**src/rtl/pwm_pkg.sv**
```systemverilog
// pwm_pkg
// Shared types and constants for the PWM output stage.
//   PWM_CNT_W     : width of the PWM timebase counter and duty value
//   PWM_OUT_W     : number of driven output pins
//   PWM_DUTY_FULL : duty code that forces a constant-high PWM level
//   pwm_cnt_t     : timebase counter / duty type
//   pwm_level_f   : PWM level for a given counter value and duty
package pwm_pkg;

  localparam int PWM_CNT_W = 8;
  localparam int PWM_OUT_W = 16;

  typedef logic [PWM_CNT_W-1:0] pwm_cnt_t;

  localparam pwm_cnt_t PWM_DUTY_FULL = 8'hFF;

  // Full-scale duty is a special case so that 0xFF gives 100 % high with no
  // low slot at count 255; any other duty gives 'duty' high ticks per period.
  function automatic logic pwm_level_f(input pwm_cnt_t cnt, input pwm_cnt_t duty);
    return (duty == PWM_DUTY_FULL) || (cnt < duty);
  endfunction

endpackage

```
**src/rtl/pwm_timebase.sv**
```systemverilog
// pwm_timebase
// Prescaler plus free-running 8-bit PWM counter shared by all pins.
// Ports:
//   clk          : system clock
//   rst_n        : asynchronous active-low reset
//   wrap         : (PWM_SYNC_UPDATE_EN builds only) last tick of a period,
//                  i.e. the clk in which pwm_cnt goes 255 -> 0
//   pwm_cnt      : current PWM count
//   period_start : registered one-clk pulse in the clk after the counters
//                  both hold zero
// Parameter PRESCALE: clk cycles per PWM count tick (>= 1).
// Optional macro PWM_SYNC_UPDATE_EN adds the wrap output.
module pwm_timebase
  import pwm_pkg::*;
#(
  parameter int PRESCALE = 13
) (
  input  logic     clk,
  input  logic     rst_n,
`ifdef PWM_SYNC_UPDATE_EN
  output logic     wrap,
`endif
  output pwm_cnt_t pwm_cnt,
  output logic     period_start
);

  // A width of at least one bit keeps PRESCALE=1 legal; the counter then
  // sits at zero and every clk is a tick.
  localparam int PS_W = (PRESCALE > 1) ? $clog2(PRESCALE) : 1;
  localparam logic [PS_W-1:0] PS_MAX = PS_W'(PRESCALE - 1);

  logic [PS_W-1:0] prescale_cnt_reg;
  logic [PS_W-1:0] prescale_cnt_next;
  pwm_cnt_t        pwm_cnt_reg;
  pwm_cnt_t        pwm_cnt_next;
  logic            period_start_reg;
  logic            tick;

  assign tick = (prescale_cnt_reg == PS_MAX);

  always_comb begin
    prescale_cnt_next = prescale_cnt_reg + 1'b1;
    pwm_cnt_next      = pwm_cnt_reg;
    if (tick) begin
      prescale_cnt_next = '0;
      pwm_cnt_next      = pwm_cnt_reg + 1'b1;  // natural 255 -> 0 wrap
    end
  end

  always_ff @(posedge clk or negedge rst_n) begin
    if (!rst_n) begin
      prescale_cnt_reg <= '0;
      pwm_cnt_reg      <= '0;
      period_start_reg <= 1'b0;
    end else begin
      prescale_cnt_reg <= prescale_cnt_next;
      pwm_cnt_reg      <= pwm_cnt_next;
      // Registered alongside the pin outputs so the pulse lines up with the
      // first output value of the new period.
      period_start_reg <= (pwm_cnt_reg == '0) && (prescale_cnt_reg == '0);
    end
  end

`ifdef PWM_SYNC_UPDATE_EN
  assign wrap = tick && (pwm_cnt_reg == PWM_DUTY_FULL);
`endif

  assign pwm_cnt      = pwm_cnt_reg;
  assign period_start = period_start_reg;

endmodule

```
**src/rtl/pwm_output_stage.sv**
```systemverilog
// pwm_output_stage
// Drives 16 pins from the register-file enables: each pin is static low,
// static high, or the shared PWM waveform. All outputs are registered.
// Ports:
//   clk             : system clock
//   rst_n           : asynchronous active-low reset
//   en_reg_out_7_0  : output enable, pins 7..0
//   en_reg_out_15_8 : output enable, pins 15..8
//   en_reg_pwm_7_0  : PWM mode select, pins 7..0
//   en_reg_pwm_15_8 : PWM mode select, pins 15..8
//   pwm_duty_cycle  : high ticks per 256-tick period, 0xFF = 100 %
//   out             : pin drive, bit i = pin i
//   period_start    : one-clk pulse at the start of each PWM period
// Parameter PRESCALE: clk cycles per PWM tick (>= 1).
// Optional macro PWM_SYNC_UPDATE_EN: duty is captured into a shadow register
// at each period wrap so mid-period writes cannot produce runt pulses.
module pwm_output_stage
  import pwm_pkg::*;
#(
  parameter int PRESCALE = 13
) (
  input  logic                 clk,
  input  logic                 rst_n,
  input  logic [7:0]           en_reg_out_7_0,
  input  logic [7:0]           en_reg_out_15_8,
  input  logic [7:0]           en_reg_pwm_7_0,
  input  logic [7:0]           en_reg_pwm_15_8,
  input  logic [7:0]           pwm_duty_cycle,
  output logic [PWM_OUT_W-1:0] out,
  output logic                 period_start
);

  logic [PWM_OUT_W-1:0] en_out;
  logic [PWM_OUT_W-1:0] en_pwm;
  logic [PWM_OUT_W-1:0] out_next;
  logic [PWM_OUT_W-1:0] out_reg;
  pwm_cnt_t             pwm_cnt;
  pwm_cnt_t             duty_eff;
  logic                 pwm_level;

  assign en_out = {en_reg_out_15_8, en_reg_out_7_0};
  assign en_pwm = {en_reg_pwm_15_8, en_reg_pwm_7_0};

`ifdef PWM_SYNC_UPDATE_EN
  logic     wrap;
  pwm_cnt_t duty_shadow_reg;

  pwm_timebase #(
    .PRESCALE     (PRESCALE)
  ) u_timebase (
    .clk          (clk),
    .rst_n        (rst_n),
    .wrap         (wrap),
    .pwm_cnt      (pwm_cnt),
    .period_start (period_start)
  );

  // Loaded on the last tick of a period so the new duty applies from count 0.
  always_ff @(posedge clk or negedge rst_n) begin
    if (!rst_n) begin
      duty_shadow_reg <= '0;
    end else if (wrap) begin
      duty_shadow_reg <= pwm_duty_cycle;
    end
  end

  assign duty_eff = duty_shadow_reg;
`else
  pwm_timebase #(
    .PRESCALE     (PRESCALE)
  ) u_timebase (
    .clk          (clk),
    .rst_n        (rst_n),
    .pwm_cnt      (pwm_cnt),
    .period_start (period_start)
  );

  assign duty_eff = pwm_duty_cycle;
`endif

  assign pwm_level = pwm_level_f(pwm_cnt, duty_eff);

  for (genvar gi = 0; gi < PWM_OUT_W; gi++) begin : g_pin
    assign out_next[gi] = en_out[gi] & (en_pwm[gi] ? pwm_level : 1'b1);
  end

  // Registering every pin keeps the pin drive free of decode glitches.
  always_ff @(posedge clk or negedge rst_n) begin
    if (!rst_n) begin
      out_reg <= '0;
    end else begin
      out_reg <= out_next;
    end
  end

  assign out = out_reg;

endmodule

```
**config.mk**
```make
export PLATFORM = asap7
export DESIGN_NAME = pwm_output_stage
export DESIGN_NICKNAME = d
export VERILOG_FILES = /design/src/rtl/pwm_pkg.sv /design/src/rtl/pwm_timebase.sv /design/src/rtl/pwm_output_stage.sv
export SDC_FILE = /design/constraint.sdc
export NUM_CORES = 1
export LEC_CHECK = 0
export BUFFER_PORTS_ARGS = -buffer_cell BUFx4_ASAP7_75t_R
export CORE_MARGIN = 2.5
export CORE_UTILIZATION = 37
export CORNER = BC
export CTS_CLUSTER_SIZE = 14
export DETAILED_ROUTE_END_ITERATION = 10
export SLEW_MARGIN = 20
export SYNTH_ARGS = -nofsm -noshare
export SYNTH_HDL_FRONTEND = slang
export SYNTH_SLANG_ARGS = --single-unit
```
**constraint.sdc**
```tcl
# times in ps, capacitances in fF
create_clock -name clk -period 220 [get_ports clk]
set_clock_uncertainty 10 [all_clocks]
set_input_delay 22 -clock clk [delete_from_list [all_inputs] [get_ports clk]]
set_output_delay 22 -clock clk [all_outputs]
set_load 2 [all_outputs]
```
==> results.ini, run 1 <==
[run_status]
status=finished clean

[yosys]
yosys_warnings=1
yosysUniqueCellTypes=32
synth_area_um2=24.5
seq_area_frac_synth_pct=45.0
avgSynthCellArea_um2=0.140
ys_ff_latch=29
netlist_instances=175

[route]
drtIter0Drc=64
viasPerCell=5.60
drtAntennaViolNets=0
vias=1883
wl_per_cell_um=1.76
firstDrtPassIters=3
drc=0
drt_wl_total_um=590

[floorplanning]
num_rows=29
die_w_um=13.1
core-area_um2=63.0
start_util_pct=38.8
ioPinCount=59
dieHeight_um=13.1
die-area_um2=172

[worst_setup_path]
worstPathRequired_ps=236
cp.arrival_ps=216
critPathKind=register to register
timing.rr.end=u_timebase.pwm_cnt[6]
cp-start-kind=register
reg2regPathDepth=4
ff2ff_setup_slack_ps=20
crit_path_end_kind=register
reg2reg_from=u_timebase.pwm_cnt[1]
cp_max_fo=6

[global_routing]
grt_overflow=0
grt_max_degree=30
grt_usage_pct=4.20
grt_pass1_vias=1757
grt_first_pass_wirelength_um=934

[clock_network]
clock_path_buffers=2
cts_root_buf=BUFx2
post-cts-setup-buffer-count=0
clock_latency_ps=36
cts.sinks=29
cts_buffers=5
clk_pin_slew_ps=20
htree_levels=2
cts_tree=built

[job]
maxCapViolCount=0

[pwr]
powerDensity_mw_per_mm2=10800
vdd_drop_max_v=0.00209
p_leak_nw=19.4

[worst_hold_path]
min_from=en_reg_out_7_0[7]
holdPathEnd=out[7]
hold_path.class=input pin to register
hold_path_depth=3

[layout]
largest_reg_flops=16
num-fill-cells=366
nets=320
final_common_cell=BUFx4
syn_to_final_growth_pct=41.5
num_antenna_cells=0
drive_above_1_share_pct=50.4
final_cell_mix=BUFx4 (58), INVx1 (36), DFFASRHQNx1 (29), TIEHIx1 (29), AND3x1 (18)

[sta]
setup_violations=0
fin_setup_tns_ps=0
drv_slew=0
rsz0062_at_grt=no
worst_slack_ps=19.6
max_freq_mhz=4990
hold_viol=0
tightest_slew_ps=97.5
timing.final.crit_share_pct=91.1
maxSlewHeadroom_pct=69.5
fin_crit_ps=200

[placement]
dp_hpwl_um=467
place.gp.congestion=0.520
post-place-ws_ps=20.9
io_buffers=58

==> critical path, cell delays in order (launching register included) <==
cell and delay (ps):
DFFASRHQNx1 51, OR2x2 20, OR5x2 47, OR5x1 36, XOR2x2 25
==> logic make-up after synthesis <==
kind of cell / Yosys count / synth area share [%]
simple gates: 45 / 18.3
buf+inv: 44 / 9.24
compound gates: 42 / 18.2
flops: 29 / 45.0
xor+xnor: 13 / 8.59
fa+ha+maj: 1 / 0.537
other cells: 1 / 0.179
==> how the worst max path moves through the flow <==
stage,cells after the start,endpoint,slack [ps],startpoint
CTS,4,u_timebase.pwm_cnt[6],19,u_timebase.pwm_cnt[1]
finish,4,u_timebase.pwm_cnt[6],20,u_timebase.pwm_cnt[1]
floorplan,4,u_timebase.pwm_cnt[6],18,u_timebase.pwm_cnt[0]
detailed placement,4,u_timebase.pwm_cnt[6],21,u_timebase.pwm_cnt[1]
global placement,4,u_timebase.pwm_cnt[6],23,u_timebase.pwm_cnt[1]
global route,4,u_timebase.pwm_cnt[7],15,u_timebase.pwm_cnt[1]
==> timing repair <==
action,in CTS,in global routing
hold buffers,5,6
hold endpoints to repair,32,6
resized for setup,0,0
==> Yosys cell counts, drive strengths merged <==
cell       number  area, um^2
OA21           17        1.74
OR4             4       0.437
AND2            3       0.262
OR3             2       0.175
OA22            3       0.437
AO211           1       0.233
MAJ             1       0.131
TIEHI           1      0.0437
NOR2            3       0.262
AO21           19        1.81
AND4            2       0.204
OA211           1       0.117
OR2             5       0.467
OR5             4       0.481
NAND2           1      0.0875
XNOR2           5       0.816
BUF             7       0.627
AND5            3       0.525
DFFASRHQN      29        11.0
INV            37        1.63
XOR2            8        1.28
AND3           18        1.57
AOI21           1       0.117
==> routing by layer <==
metal | wire, um | vias to the layer above | global-route usage (%)
M1 | - | 755 | -
M2 | 212 | 981 | 8.40
M3 | 250 | 99 | 7.32
M4 | 59 | 46 | 1.73
M5 | 67 | 2 | 3.35
M6 | 0 | 0 | 0
M7 | 0 | - | 0
==> per-stage QoR <==
| stage | cells | power (mW) | hold slack (ps) | instance area (um^2) | util [%] |
|---|---|---|---|---|---|
| 4_1_cts | 330 | 0.376 | 0.0684 | 34.2 | 54.2 |
| 6_report | 336 | 0.375 | 2.23 | 34.6 | 54.9 |
| 2_1_floorplan | 203 | 0.201 | -4.90 | 25.7 | - |
| 3_3_place_gp | 318 | 0.251 | 22.8 | 33.2 | 52.7 |
| 5_1_grt | 336 | 0.388 | 0.0344 | 34.6 | 54.9 |
| 3_5_place_dp | 318 | 0.251 | 23.4 | 33.2 | 52.7 |
==> where the power goes <==
part	total (mW)	internal, mW	leakage [nW]	switching (mW)
sequential	0.158	0.156	3.38	0.00206
combinational	0.0922	0.0576	15.6	0.0346
clock	0.125	0.0567	0.413	0.0682
total	0.375	0.270	19.4	0.105
==> layout make-up <==
type | instances | area [um^2] | area share, %
tie | 29 | 1.27 | 3.67
sequential | 29 | 11.0 | 31.8
clock buffer | 7 | 0.612 | 1.77
inverter | 37 | 1.63 | 4.72
multi-input combinational | 101 | 11.2 | 32.2
timing repair buffer | 75 | 7.25 | 20.9
tap | 58 | 1.69 | 4.89
(Power assumes the default switching activity.)
==> run 2, diff against run 1 <==
HOLD_SLACK_MARGIN = 6.0   (was unset)
PLACE_DENSITY = 0.63   (was unset)
==> run 2 against run 1 <==
Against the previous run:
- die area stayed put
- worst hold slack better by 5.7 ps
- utilization is 2.4 points higher
- power is 6.6% higher
- critical path type unchanged
- largest power group unchanged
==> results.ini, run 2 (synthesized netlist as in run 1, its figures left out) <==
[sta]
max_freq_mhz=4940  ; was 4990 MHz
fin_crit_ps=202  ; was 200 ps
rsz0062_at_grt=no  ; unchanged
timing.final.crit_share_pct=92.0  ; was 91.1%
tightest_slew_ps=94.0  ; was 97.5 ps
maxSlewHeadroom_pct=70.6  ; was 69.5%
whs_ps=7.89  ; was 2.23 ps
drv_slew=0  ; unchanged
fin_setup_tns_ps=0  ; unchanged
hold_viol=0  ; unchanged
setup_violations=0  ; unchanged

[pwr]
vdd_drop_max_v=0.00385  ; was 0.00209 V
clkPwrFrac_pct=35.5  ; was 33.3%
combinationalPowerShare_pct=25.0  ; was 24.6%
power.share.switching_pct=28.7  ; was 28.0%
cell_internal_pwr_uw=285  ; was 270 uW
power_frac_seq_pct=39.5  ; was 42.1%
p_leak_nw=20.2  ; was 19.4 nW
p_switching_uw=115  ; was 105 uW
powerDensity_mw_per_mm2=11100  ; was 10,800 mW/mm^2

[clock_network]
clock_path_buffers=2  ; unchanged
cts.sinks=29  ; unchanged
post-cts-setup-buffer-count=0  ; unchanged
clock_latency_ps=38  ; was 36 ps
clk_pin_slew_ps=22  ; was 20 ps
cts_tree=built  ; unchanged
htree_levels=2  ; unchanged
ctsResizeCount=0  ; unchanged
cts_buffers=5  ; unchanged
cts_root_buf=BUFx2  ; unchanged

[route]
vias=1978  ; was 1,883
wl_per_cell_um=1.65  ; was 1.76 um
drc=0  ; unchanged
drtIter0Drc=42  ; was 64
drt_wl_total_um=589  ; was 590 um
viasPerCell=5.56  ; was 5.60
firstDrtPassIters=3  ; unchanged
drtAntennaViolNets=0  ; unchanged

[layout]
num-fill-cells=334  ; was 366
design_area_um2=36.1  ; was 34.6 um^2
final_common_cell=BUFx4  ; unchanged
stdcell_count=356  ; was 336
num_antenna_cells=0  ; unchanged
syn_to_final_growth_pct=47.6  ; was 41.5%
finalCoreUtilization_pct=57.3  ; was 54.9%
nets=339  ; was 320
drive_above_1_share_pct=53.7  ; was 50.4%
layout.area.seq_um2=11.0  ; unchanged
largest_reg_flops=16  ; unchanged
final_cell_mix=BUFx4 (58), INVx1 (36), BUFx2 (36)  ; was BUFx4 (58), INVx1 (36), DFFASRHQNx1 (29), TIEHIx1 (29), AND3x1 (18)
multi_input_area_um2=11.2  ; unchanged

[global_routing]
grt_first_pass_wirelength_um=900  ; was 934 um
grt_overflow=0  ; unchanged
grt_max_degree=30  ; unchanged
grt_usage_pct=4.04  ; was 4.20%
grt_pass1_vias=1783  ; was 1,757

[floorplanning]
die-area_um2=172  ; unchanged
ioPinCount=59  ; unchanged
start_util_pct=38.8  ; unchanged
dieHeight_um=13.1  ; unchanged
core-area_um2=63.0  ; unchanged
num_rows=29  ; unchanged
die_w_um=13.1  ; unchanged

[run_status]
status=finished clean  ; unchanged

[worst_setup_path]
cp-start-kind=register  ; unchanged
cp.arrival_ps=217  ; was 216 ps
crit_path_end_kind=register  ; unchanged
cp_max_fo=6  ; unchanged
worstPathRequired_ps=235  ; was 236 ps
critPathKind=register to register  ; unchanged

[worst_hold_path]
hold_path.class=input pin to register  ; unchanged

[placement]
placedCellCount=317  ; was 318
io_buffers=58  ; unchanged
place.gp.congestion=0.531  ; was 0.520
dp_hpwl_um=451  ; was 467 um
place_area_um2=33.1  ; was 33.2 um^2

[job]
maxCapViolCount=0  ; unchanged

[run 2: final timing paths]
kind                       cells past startpoint             startpoint                      end  slack [ps]
max                                            4  u_timebase.pwm_cnt[1]    u_timebase.pwm_cnt[6]          18
min                                            4      en_reg_pwm_7_0[0]                   out[0]           8
max reg2reg                                    4  u_timebase.pwm_cnt[1]    u_timebase.pwm_cnt[6]          18
min reg2reg                                    1  u_timebase.pwm_cnt[1]  u_timebase.period_start          40
max in group asynchronous                      3                  rst_n                  out[13]         163
min in group asynchronous                      3                  rst_n    u_timebase.pwm_cnt[0]          13
[run 2: timing repair]
item | CTS | global route
hold buffers | 18 | 13
setup endpoints to repair | 0 | 0
endpoints found under the hold margin | 45 | 13
[run 2: layer usage]
layer	wire, um	vias to the layer above	global-route usage (%)
M4	63	44	1.85
M1	-	793	-
M7	0	-	0
M6	0	0	0
M2	213	1030	8.23
M3	249	109	7.11
M5	62	2	2.78
[run 2: per-stage QoR]
| step | power, mW | setup slack [ps] |
|---|---|---|
| floorplan | 0.201 | 18.1 |
| global placement | 0.251 | 22.6 |
| detailed placement | 0.251 | 20.6 |
| CTS | 0.399 | 17.6 |
| global route | 0.416 | 14.1 |
| finish | 0.400 | 17.6 |
[run 2: power by group through the flow]
stage               Combinational, mW  Clock (mW)  Sequential [mW]
floorplan                      0.0390           0            0.162
global placement               0.0882           0            0.162
detailed placement             0.0885           0            0.162
CTS                            0.0959       0.145            0.158
global route                    0.105       0.152            0.158
finish                          0.100       0.142            0.158
[run 2: final cells by class]
class,instances,area share (%)
clock buffer,6,1.66
sequential,29,30.5
timing repair buffer,94,23.9
tap,58,4.68
clock inverter,2,0.404
inverter,37,4.52
tie,29,3.51
multi-input combinational,101,30.9
[run 2: worst max-delay path: stages, from the launching register on]
cell and delay (ps):
DFFASRHQNx1 51, OR2x2 20, OR5x2 47, OR5x1 36
XOR2x2 25
